===== src/rtl/frontend_pkg.sv =====
// Purpose: shared front-end geometry and the fetch-bundle layout used by fetch, IF/ID and decode.
// Latency: n/a (types and constants only).
// Backpressure: n/a.
package frontend_pkg;

  localparam int SLOTS    = 4;
  localparam int XLEN     = 16;
  localparam int BUNDLE_W = SLOTS * XLEN;

  // Slot 0 (oldest) sits in the most-significant field of every vector;
  // for pred, slot 0 is the MSB.
  typedef struct packed {
    logic [BUNDLE_W-1:0] pc;
    logic [BUNDLE_W-1:0] inst;
    logic [BUNDLE_W-1:0] recv_pc;
    logic [SLOTS-1:0]    pred;
  } fetch_bundle_t;

endpackage


===== src/rtl/if_id_pipe_reg_if.sv =====
// Purpose: fetch->decode bundle bus through the IF/ID register, plus the stall control.
// Latency: n/a (wiring only).
// Backpressure: stall from decode freezes the register; fetch must hold its bundle meanwhile.
//
// Signals:
//   pc/inst/recv_pc_if_id_in  SLOTS*XLEN  bundle from fetch
//   pred_result_if_id_in      SLOTS       per-slot predicted-taken bits
//   stall                     1           1 = register keeps its contents
//   *_if_id_out                           registered copies towards decode
// Modports: slave = the pipeline register, master = the fetch/decode side driving it.
interface if_id_pipe_reg_if #(
  parameter int SLOTS = frontend_pkg::SLOTS,
  parameter int XLEN  = frontend_pkg::XLEN
);

  logic [SLOTS*XLEN-1:0] pc_if_id_in;
  logic [SLOTS*XLEN-1:0] inst_if_id_in;
  logic [SLOTS*XLEN-1:0] recv_pc_if_id_in;
  logic [SLOTS-1:0]      pred_result_if_id_in;
  logic                  stall;

  logic [SLOTS*XLEN-1:0] pc_if_id_out;
  logic [SLOTS*XLEN-1:0] inst_if_id_out;
  logic [SLOTS*XLEN-1:0] recv_pc_if_id_out;
  logic [SLOTS-1:0]      pred_result_if_id_out;

  modport slave (
    input  pc_if_id_in, inst_if_id_in, recv_pc_if_id_in, pred_result_if_id_in, stall,
    output pc_if_id_out, inst_if_id_out, recv_pc_if_id_out, pred_result_if_id_out
  );

  modport master (
    output pc_if_id_in, inst_if_id_in, recv_pc_if_id_in, pred_result_if_id_in, stall,
    input  pc_if_id_out, inst_if_id_out, recv_pc_if_id_out, pred_result_if_id_out
  );

endinterface


===== src/rtl/pipe_reg_en.sv =====
// Purpose: W-bit register with load enable and asynchronous active-low clear to zero.
// Latency: 1 cycle from d to q when en = 1.
// Backpressure: en = 0 holds q indefinitely.
//
// Ports: clk, rst_n (async clear), en (load enable), d (next value), q (registered value).
module pipe_reg_en #(
  parameter int W = 64
) (
  input  logic         clk,
  input  logic         rst_n,
  input  logic         en,
  input  logic [W-1:0] d,
  output logic [W-1:0] q
);

  always_ff @(posedge clk or negedge rst_n) begin
    if (!rst_n) begin
      q <= '0;
    end else if (en) begin
      q <= d;
    end
  end

endmodule


===== src/rtl/if_id_pipe_reg.sv =====
// Purpose: IF/ID pipeline register capturing one 4-wide fetch bundle (pc, inst, recv_pc, pred).
// Latency: 1 cycle; outputs are pure flops, no input-to-output combinational path.
// Backpressure: stall = 1 freezes all four fields together; reset clears them and wins over stall.
//
// Ports: clk, rst_n (async active-low), bus (if_id_pipe_reg_if.slave: fetch inputs, stall,
//        registered outputs to decode).
module if_id_pipe_reg #(
  parameter int SLOTS = frontend_pkg::SLOTS,
  parameter int XLEN  = frontend_pkg::XLEN
) (
  input  logic              clk,
  input  logic              rst_n,
  if_id_pipe_reg_if.slave   bus
);

  localparam int BW = SLOTS * XLEN;

  // One shared enable so a stall can never freeze only part of the bundle.
  logic load_en;
  assign load_en = ~bus.stall;

  pipe_reg_en #(.W(BW)) u_pc_reg (
    .clk   (clk),
    .rst_n (rst_n),
    .en    (load_en),
    .d     (bus.pc_if_id_in),
    .q     (bus.pc_if_id_out)
  );

  pipe_reg_en #(.W(BW)) u_inst_reg (
    .clk   (clk),
    .rst_n (rst_n),
    .en    (load_en),
    .d     (bus.inst_if_id_in),
    .q     (bus.inst_if_id_out)
  );

  pipe_reg_en #(.W(BW)) u_recv_pc_reg (
    .clk   (clk),
    .rst_n (rst_n),
    .en    (load_en),
    .d     (bus.recv_pc_if_id_in),
    .q     (bus.recv_pc_if_id_out)
  );

  pipe_reg_en #(.W(SLOTS)) u_pred_reg (
    .clk   (clk),
    .rst_n (rst_n),
    .en    (load_en),
    .d     (bus.pred_result_if_id_in),
    .q     (bus.pred_result_if_id_out)
  );

endmodule


===== src/flat_wrapper.sv =====
// flat-port wrapper written by rule: the top's interface ports become plain ports
module if_id_pipe_reg_flat 
#(
  parameter int SLOTS = frontend_pkg::SLOTS,
  parameter int XLEN  = frontend_pkg::XLEN
)
  (clk, rst_n, bus_pc_if_id_in, bus_inst_if_id_in, bus_recv_pc_if_id_in, bus_pred_result_if_id_in, bus_stall, bus_pc_if_id_out, bus_inst_if_id_out, bus_recv_pc_if_id_out, bus_pred_result_if_id_out);
  if_id_pipe_reg_if #(.SLOTS(SLOTS), .XLEN(XLEN)) bus_i ();
  input  logic clk;
  input  logic rst_n;
  input wire logic [$bits(bus_i.pc_if_id_in)-1:0] bus_pc_if_id_in;
  input wire logic [$bits(bus_i.inst_if_id_in)-1:0] bus_inst_if_id_in;
  input wire logic [$bits(bus_i.recv_pc_if_id_in)-1:0] bus_recv_pc_if_id_in;
  input wire logic [$bits(bus_i.pred_result_if_id_in)-1:0] bus_pred_result_if_id_in;
  input wire logic [$bits(bus_i.stall)-1:0] bus_stall;
  output wire logic [$bits(bus_i.pc_if_id_out)-1:0] bus_pc_if_id_out;
  output wire logic [$bits(bus_i.inst_if_id_out)-1:0] bus_inst_if_id_out;
  output wire logic [$bits(bus_i.recv_pc_if_id_out)-1:0] bus_recv_pc_if_id_out;
  output wire logic [$bits(bus_i.pred_result_if_id_out)-1:0] bus_pred_result_if_id_out;
  assign bus_i.pc_if_id_in = bus_pc_if_id_in;
  assign bus_i.inst_if_id_in = bus_inst_if_id_in;
  assign bus_i.recv_pc_if_id_in = bus_recv_pc_if_id_in;
  assign bus_i.pred_result_if_id_in = bus_pred_result_if_id_in;
  assign bus_i.stall = bus_stall;
  assign bus_pc_if_id_out = bus_i.pc_if_id_out;
  assign bus_inst_if_id_out = bus_i.inst_if_id_out;
  assign bus_recv_pc_if_id_out = bus_i.recv_pc_if_id_out;
  assign bus_pred_result_if_id_out = bus_i.pred_result_if_id_out;
  if_id_pipe_reg #(.SLOTS(SLOTS), .XLEN(XLEN)) u_core (.clk(clk), .rst_n(rst_n), .bus(bus_i));
endmodule

===== config.mk =====
export PLATFORM = ihp-sg13g2
export DESIGN_NAME = if_id_pipe_reg_flat
export DESIGN_NICKNAME = d
export VERILOG_FILES = /design/src/rtl/frontend_pkg.sv /design/src/rtl/if_id_pipe_reg_if.sv /design/src/rtl/pipe_reg_en.sv /design/src/rtl/if_id_pipe_reg.sv /design/src/flat_wrapper.sv
export SDC_FILE = /design/constraint.sdc
export NUM_CORES = 1
export LEC_CHECK = 0
export BUFFER_PORTS_ARGS = -buffer_cell sg13g2_buf_1
export CAP_MARGIN = 25
export CORE_UTILIZATION = 24
export CTS_CLUSTER_SIZE = 8
export DETAILED_ROUTE_END_ITERATION = 12
export PLACE_DENSITY = 0.44
export SLEW_MARGIN = 20
export SYNTH_ARGS = -nofsm -noshare
export SYNTH_HDL_FRONTEND = slang
export SYNTH_SLANG_ARGS = --single-unit

===== constraint.sdc =====
create_clock -name clk -period 0.8 [get_ports clk]
set_input_delay 0.16 -clock clk [delete_from_list [all_inputs] [get_ports clk]]
set_output_delay 0.16 -clock clk [all_outputs]
set_load 0.02 [all_outputs]

== Yosys cells after proc, flatten, opt, wreduce, memory -nomap -nowiden ==
Cells that the tools add are included.

* Word-level logic and storage cells: 4
* Flip-flop bits (word level): 196
* Input bits: 199
* Output and inout bits: 196

== Depth between registers and ports, before layout ==
Gate-level depths: netlist of the first run.

* Depth after elaboration: 0
* Mapped depth: 4
* Mapped depth without buffers: 1

== Modules after synthesis ==
Synthesis of the first run repeated with hierarchy kept, for this count alone.

* Cell total of the unflattened synthesis: 414
* Area, all modules: 14139.6 sq um

{| class="wikitable"
|+ Modules (own cells, without submodules)
! module !! area an instance (sq um) !! sequential area each (sq um) !! cells each !! times used
|-
| pipe_reg_en at u_core.u_inst_reg ... || 4621.3 || 3135.3 || 135 || 3
|-
| pipe_reg_en at u_core.u_pred_reg || 268.5 || 196.0 || 8 || 1
|-
| if_id_pipe_reg || 7.3 || 0.0 || 1 || 1
|}

== Least setup slack after synthesis of the first run ==
No wires, ideal clock.

* Kind: input-to-reg
* Start point: in bus_stall
* End point: reg u_core.u_inst_reg.q[43]
* Buffers on the path: 3
* Data required time: 678 ps
* Data arrival time: 548 ps
* Stages on the path: 4
* Setup slack: 130 ps
* Library setup time: 122 ps
* Cell sequence: buf_16 > buf_16 > buf_16 > mux2_1

{| class="wikitable"
|+ RTL lines
! element !! RTL line !! RTL
|-
| from (decl) || flat_wrapper.sv:15 || <nowiki>input wire logic [$bits(bus_i.stall)-1:0] bus_stall;</nowiki>
|-
| to (signal assigned) || pipe_reg_en.sv:18 || <nowiki>q <= '0;</nowiki>
|-
| to (signal assigned) || pipe_reg_en.sv:20 || <nowiki>q <= d;</nowiki>
|-
| to (decl) || pipe_reg_en.sv:13 || <nowiki>output logic [W-1:0] q</nowiki>
|}

No word-level cell between the ends.

== Worst setup path after layout of the first run ==
* Start point: reg u_core.u_pc_reg.q[28]
* End point: out bus_pc_if_id_out[28]

{| class="wikitable"
|+ RTL lines
! element !! RTL line !! RTL
|-
| from (decl) || pipe_reg_en.sv:13 ||
|-
| from (signal assigned) || pipe_reg_en.sv:18 ||
|-
| from (signal assigned) || pipe_reg_en.sv:20 ||
|-
| to (decl) || flat_wrapper.sv:16 || <nowiki>output wire logic [$bits(bus_i.pc_if_id_out)-1:0] bus_pc_if_id_out;</nowiki>
|}

No word-level cell between the ends.

==> results.tsv, run 1 <==
metric	value	unit
switching_power	5.29	mW
layout-drive-gt1-share	0.405	
start_util	0.244	
finalPower	29.1	mW
reg2reg_depth	3	
cts-buffers-inserted	49	
clock-sinks	196	
n_fill_cell	3060	
portBuffers	394	
ios	395	
postSynthCellCount	414	
path_max_fanout	2	
startpoint_type	flop	
die_x	277	um
drtPass1Iterations	4	
synth_warnings	1	
coreArea	57500	um^2
crit_chain	buf_8	
nets	1426	
worst_clock_skew	0	ns
critPathTopFamily	flip-flops	
status	finished, violations left	
finalHoldViolCount	0	
slew_headroom	0.903	
netlist_area	14000	um^2
route.detailed.wl_per_inst	33.9	um
grt-ovfl-total	0	
grt_max_degree	17	
setup_ws	-0.0300	ns
path_buf_inv	1	
switching_share	0.182	
drv_fanout	1	
placed_area	17500	um^2
detail-route-antenna-nets	0	
cts_tree	built	
drcViolationCount	0	
setup_tns	-1.48	ns
post-route-util	0.461	
vias	6286	
min_to	u_core.u_pc_reg.q[59]	
p_comb_frac	0.173	
area_growth	88.6	%
powerDensity	1100	nW/um^2
p_leak	2300	nW
rsz0062_at_grt	yes	
dp_hpwl	28500	um
wl	41600	um
synth.distinct_cells	4	
clock_latency	0.37	ns
htreeDepth	5	
via_per_inst	5.11	
grt_usage	0.0697	
grt_pass1_vias	7276	
nWellTaps	0	
die_h	277	um
cpPeakStageDelay	0.21	ns
clockRootBuffer	buf_8	
arrival	0.67	ns
reg2reg_to	u_core.u_pred_reg.q[2]	
clk_path_buf_depth	3	
drtIter0Drc	290	
cap_violations	0	
cp_data_required_time	0.64	ns
reg2reg_from	u_core.u_pred_reg.q[2]	
syn_avg_cell_area	33.9	um^2
worst_pin_slew	0.243	ns
antenna_found_initial	0	
power_frac_seq	0.515	
rows	63	
r2r_slack	0.23	ns
place.gp.congestion	0.588	
layout_commonest_cell	buf_1	
finalMaxSlewViolations	0	
irDropWorstVdd	15200	uV
clk_pin_slew	0.03	ns
critPathKind	flop to output pin	
max_freq	1200	MHz
grt_pass1_wl	59200	um
hold_depth	2	
yosys_register_bits	196	
hp-class	input pin to flop	
syn_nets	613	
ys_seq_area_frac	0.684	
die_area	76700	um^2
setup_violations	170	
fin_area	26500	um^2
p_int	23.8	mW
hp-start	bus_pc_if_id_in[59]	
end_kind	output pin	
violations	max-fanout violations, negative setup slack	
cp_slowest_cell	dfrbpq_2	
insertedDiodeCount	0	
p_clk_frac	0.312	
min_period	0.830	ns
layout_common_cells	337 x buf_1, 263 x buf_8, 196 x mux2_1, 196 x dfrbpq_2, 194 x dlygate4sd3_1	
min_period_over_period	1.04	
[how the worst max path moves through the flow]
| stage | cells after the start | start | slack (ns) | to |
|---|---|---|---|---|
| 2_1_floorplan | 4 | bus_stall | 0.13 | u_core.u_inst_reg.q[43] |
| 3_3_place_gp | 4 | bus_stall | -0.22 | u_core.u_inst_reg.q[14] |
| 3_5_place_dp | 4 | bus_stall | -0.25 | u_core.u_recv_pc_reg.q[55] |
| 4_1_cts | 1 | u_core.u_inst_reg.q[54] | -0.09 | bus_inst_if_id_out[54] |
| 5_1_grt | 1 | u_core.u_pc_reg.q[61] | -0.08 | bus_pc_if_id_out[61] |
| 6_report | 1 | u_core.u_pc_reg.q[28] | -0.03 | bus_pc_if_id_out[28] |
[through the flow]
step	hold slack, ns	worst slack (ns)	cells
3_5_place_dp	0.309	-0.248	873
6_report	0.0397	-0.0300	1229
4_1_cts	0.0408	-0.0897	1182
5_1_grt	0.0253	-0.0846	1229
2_1_floorplan	0.257	0.130	414
3_3_place_gp	0.307	-0.215	871
[synth_stat cells (all sizes together)]
| cell type | n | area (um^2) |
|---|---|---|
| buf | 22 | 889 |
| dfrbpq | 196 | 9600 |
| mux2 | 196 | 3560 |
[repair_timing]
action | 4_1_cts | 5_1_grt
hold buffers | 194 | 0
cloned | 0 | 0
gates resized for setup | 600 | 2
setup buffers | 62 | 47
setup endpoints to repair | 196 | 196
endpoints found under the hold margin | 194 | 0
[state kept, by name, indices dropped and copies added, names as in the netlist]
signal                  cells
u_core.u_recv_pc_reg.q     64
u_core.u_inst_reg.q        64
u_core.u_pred_reg.q         4
u_core.u_pc_reg.q          64
[final cells by class]
type | instances | area [um^2] | share of cell area
sequential | 196 | 9960 | 0.376
multi-input combinational | 196 | 3560 | 0.134
clock buffer | 49 | 1500 | 0.0568
clock inverter | 4 | 21.8 | 0.000822
timing repair buffer | 784 | 11500 | 0.432
[metal layers]
metal,global-route usage,routed length [um]
Metal2,0.173,23200
Metal3,0.110,18000
Metal4,0.00225,444
Metal5,0,0
[power groups by stage]
stage	logic, mW	clock network (mW)	registers (mW)
6_report	5.03	9.07	15.0
5_1_grt	5.28	9.74	15.0
4_1_cts	4.90	9.31	15.0
3_5_place_dp	2.70	0	14.5
3_3_place_gp	2.70	0	14.5
2_1_floorplan	0.924	0	15.0
[cells by family after synthesis]
logic type,synth area share
buffers and inverters,0.0633
flip-flops,0.684
multiplexers,0.253
Power figures use the tool's default switching activity.
==> inputs of run 2 (changes only) <==
- RECOVER_POWER: not set -> 25
==> run 2 against run 1 <==
Against the previous run:
- the run still ends with max-fanout violations, negative setup slack unresolved
- clock skew is the same
- critical path type unchanged
- total power fell by 0.18%
- via count decreased by 0.33%
- largest power group unchanged
- setup slack worse by 0.0037 ns
- clock power is essentially flat
- core utilization decreased by 0.36 points
- highest routed layer unchanged
- design area fell by 0.78%
==> results.tsv, run 2 (synthesis results as in run 1) <==
metric	value	unit
layout_commonest_cell	buf_1	
critPathKind	flop to output pin	
area_growth	87.1	%
wl	41700	um
path_max_fanout	2	
rows	63	
hp-class	input pin to flop	
critPathTopFamily	flip-flops	
stdcell_count	1229	
min_period	0.834	ns
cap_violations	0	
arrival	0.67	ns
min_period_over_period	1.04	
worst_pin_slew	0.247	ns
slew_headroom	0.901	
path_buf_inv	1	
grt_usage	0.0697	
clock_latency	0.37	ns
clock-sinks	196	
nWellTaps	0	
via_per_inst	5.10	
irDropWorstVdd	15200	uV
status	finished, violations left	
portBuffers	394	
cpPeakStageDelay	0.21	ns
cp_slowest_cell	dfrbpq_2	
finalMaxSlewViolations	0	
reg2reg_depth	3	
setup_ws	-0.0337	ns
htreeDepth	5	
worst_clock_skew	0	ns
fin_area	26300	um^2
powerDensity	1100	nW/um^2
end_kind	output pin	
hold_depth	2	
drtIter0Drc	292	
startpoint_type	flop	
die_area	76700	um^2
r2r_slack	0.23	ns
dp_hpwl	28500	um
vias	6265	
grt-ovfl-total	0	
ff_latch_area	9960	um^2
cts-buffers-inserted	49	
detail-route-antenna-nets	0	
reg2reg_from	u_core.u_pred_reg.q[2]	
drtPass1Iterations	4	
grt_pass1_wl	59200	um
drv_fanout	1	
route.detailed.wl_per_inst	33.9	um
die_h	277	um
crit_path_start	u_core.u_pc_reg.q[36]	
reg2reg_to	u_core.u_pred_reg.q[2]	
grt_pass1_vias	7276	
max_freq	1200	MHz
post-route-util	0.457	
die_x	277	um
n_fill_cell	3074	
p_leak	2300	nW
dp.cells	873	
clk_path_buf_depth	3	
layout_common_cells	352 x buf_1, 251 x buf_8, 196 x mux2_1, 196 x dfrbpq_2, 194 x dlygate4sd3_1	
drcViolationCount	0	
antenna_found_initial	0	
start_util	0.244	
violations	max-fanout violations, negative setup slack	
setup_violations	171	
crit_chain	buf_8	
hp-start	bus_pc_if_id_in[59]	
layout-drive-gt1-share	0.393	
clk_pin_slew	0.03	ns
placed_area	17500	um^2
insertedDiodeCount	0	
rsz0062_at_grt	yes	
reg.largest.list	u_core.u_inst_reg.q x64, u_core.u_pc_reg.q x64, u_core.u_recv_pc_reg.q x64	
min_to	u_core.u_pc_reg.q[59]	
cts_tree	built	
place.gp.congestion	0.588	
finalHoldViolCount	0	
finalPower	29.0	mW
ios	395	
multi_input_area	3560	um^2
coreArea	57500	um^2
timing.hold.ws	0.0392	ns
clockRootBuffer	buf_8	
grt_max_degree	17	
cp_data_required_time	0.64	ns
nets	1426	
## run 2: where the power goes
group	switching (mW)	internal (mW)
sequential	0.543	14.4
combinational	1.62	3.35
clock	3.12	5.96
## run 2: metal layers
layer	part of all wire	track usage	routed length, um	up-vias
Metal2	0.56	0.173	23200	2970
Metal3	0.43	0.110	18000	30
Metal1	-	-	-	3265
Metal5	0	0	0	-
Metal4	0.011	0.00225	452	0
## run 2: how the worst max path moves through the flow
stage                                             to  slack (ns)  cells past startpoint
after floorplan              u_core.u_inst_reg.q[43]        0.13                      4
after global placement       u_core.u_inst_reg.q[14]       -0.22                      4
after detailed placement  u_core.u_recv_pc_reg.q[55]       -0.25                      4
after CTS                     bus_inst_if_id_out[54]       -0.09                      1
after global routing            bus_pc_if_id_out[61]       -0.08                      1
final                           bus_pc_if_id_out[36]       -0.03                      1
## run 2: metrics by stage
step                      TNS [ns]  setup WS (ns)
after floorplan                  0          0.130
after global placement      -22.05         -0.215
after detailed placement    -28.73         -0.248
after CTS                   -11.45        -0.0897
after global routing        -12.84        -0.0846
final                        -1.49        -0.0337
## run 2: cell type report
cell class / count / area share
Timing Repair Buffer: 784 / 0.428
Clock buffer: 49 / 0.0572
Clock inverter: 4 / 0.000828
Multi-Input combinational cell: 196 / 0.135
Sequential cell: 196 / 0.379
## run 2: repair_timing
item                       4_1_cts  5_1_grt
setup endpoints to repair      196      196
hold buffers                   194        0
hold endpoints to repair       194        0
gates resized for setup        600        2
pin swaps                        0        0
setup buffers                   62       47
==> inputs of run 3 (changes only) <==
- REMOVE_ABC_BUFFERS: not set -> 1
==> run 3 against run 2 <==
Against the previous run:
- the flow still finishes with violations (max-fanout violations, negative setup slack)
- critical path depth is the same
- design area rose by 0.93%
- clock power hardly changed
- core utilization is 0.42 points higher
- routed wire length is 4.2% higher
- count of clock-buffer cells in the layout unchanged
- non-clock buffer count increased by 7
- sequential share of layout area shrank 0.35 points
- flip-flop and latch count is the same
- register-to-register slack lost 0.04 ns
- cell count increased by 0.57%
- critical path type unchanged
- critical endpoint is now bus_inst_if_id_out[7]
- largest cell class unchanged
- highest routed layer is now Metal5
==> results.tsv, run 3 (synthesis results as in run 1) <==
metric	value	unit
status	finished, violations left	
violations	max-fanout violations, negative setup slack	
die_x	277	um
area_growth	88.9	%
cts_tree	built	
setup_ws	-0.0289	ns
rows	63	
fin_area	26500	um^2
cpPeakStageDelay	0.21	ns
placed_area	17800	um^2
insertedDiodeCount	0	
rsz0062_at_grt	yes	
grt_max_degree	17	
nets	1433	
grt_pass1_vias	7361	
detail-route-antenna-nets	0	
startpoint_type	flop	
irDropWorstVdd	8090	uV
nWellTaps	0	
dp_hpwl	28400	um
die_area	76700	um^2
setup_violations	152	
busiest_layer	Metal2	
via_per_inst	5.20	
ios	395	
worst_clock_skew	0	ns
max_freq	1210	MHz
layout_commonest_cell	buf_1	
reg.largest.list	u_core.u_inst_reg.q x64, u_core.u_pc_reg.q x64, u_core.u_recv_pc_reg.q x64	
path_buf_inv	1	
arrival	0.67	ns
clock_latency	0.37	ns
grt_pass1_wl	60800	um
finalPower	29.1	mW
drv_fanout	1	
drcViolationCount	0	
antenna_found_initial	0	
end_kind	output pin	
finalMaxSlewViolations	0	
wl	43400	um
powerDensity	1100	nW/um^2
cp_data_required_time	0.64	ns
grt-ovfl-total	0	
htreeDepth	5	
timing.hold.ws	0.204	ns
place.gp.congestion	0.608	
slew_headroom	0.866	
route.detailed.wl_per_inst	35.1	um
vias	6425	
min_period_over_period	1.04	
setup_tns	-1.18	ns
min_period	0.829	ns
clk_pin_slew	0.03	ns
drtPass1Iterations	4	
die_h	277	um
crit_chain	buf_8	
clock-sinks	196	
worst_pin_slew	0.335	ns
grtUsagemetal3	0.121	
start_util	0.244	
path_max_fanout	2	
coreArea	57500	um^2
critPathKind	flop to output pin	
clockRootBuffer	buf_8	
post-route-util	0.461	
drtIter0Drc	258	
n_fill_cell	3030	
p_leak	2300	nW
layout-drive-gt1-share	0.395	
hp-class	input pin to async pin	
clk_path_buf_depth	3	
critPathTopFamily	flip-flops	
grt_usage	0.0715	
grt_use_metal2	0.168	
cp_slowest_cell	dfrbpq_2	
layout_common_cells	352 x buf_1, 261 x buf_8, 196 x mux2_1, 196 x dlygate4sd3_1, 196 x dfrbpq_2	
metal4_usage	0.00141	
portBuffers	394	
finalHoldViolCount	0	
cts-buffers-inserted	49	
cap_violations	0	
==> run 3: final cells by class <==
type / instances / area [um^2] / share of cell area
Clock inverter: 4 / 21.8 / 0.000821
Multi-Input combinational cell: 196 / 3560 / 0.134
Clock buffer: 49 / 1500 / 0.0567
Sequential cell: 196 / 9960 / 0.375
Timing Repair Buffer: 791 / 11500 / 0.433
==> run 3: worst paths after layout <==
check / from / endpoint / slack [ns] / depth (start not counted)
setup / recovery: u_core.u_inst_reg.q[7] / bus_inst_if_id_out[7] / -0.03 / 1
hold / removal: rst_n / u_core.u_pc_reg.q[19] / 0.20 / 2
setup reg to reg: u_core.u_pc_reg.q[21] / u_core.u_pc_reg.q[21] / 0.19 / 3
hold reg to reg: u_core.u_pc_reg.q[22] / u_core.u_pc_reg.q[22] / 0.33 / 1
max in group asynchronous: rst_n / u_core.u_inst_reg.q[39] / 0.06 / 4
min in group clk: bus_stall / u_core.u_inst_reg.q[20] / 0.22 / 3
==> run 3: per-stage QoR <==
stage / setup slack, ns / instances
4_1_cts: -0.0677 / 1192
6_report: -0.0289 / 1236
5_1_grt: -0.0926 / 1236
2_1_floorplan: 0.357 / 392
3_3_place_gp: -0.128 / 873
3_5_place_dp: -0.364 / 874
==> run 3: where the power goes <==
| group | internal (mW) | switching, mW |
|---|---|---|
| Combinational | 3.40 | 1.68 |
| Sequential | 14.4 | 0.544 |
| Clock | 5.95 | 3.13 |
| Total | 23.8 | 5.36 |
==> run 3: what timing repair did <==
item,4_1_cts,5_1_grt
setup buffers,69,44
hold endpoints to repair,196,0
resized for setup,595,2
hold buffers,196,0
setup endpoints to repair,196,196
==> run 3: layer usage <==
metal / wire (um) / vias up
Metal1: - / 3277
Metal2: 22700 / 3087
Metal3: 20300 / 59
Metal4: 434 / 2
Metal5: 6 / -
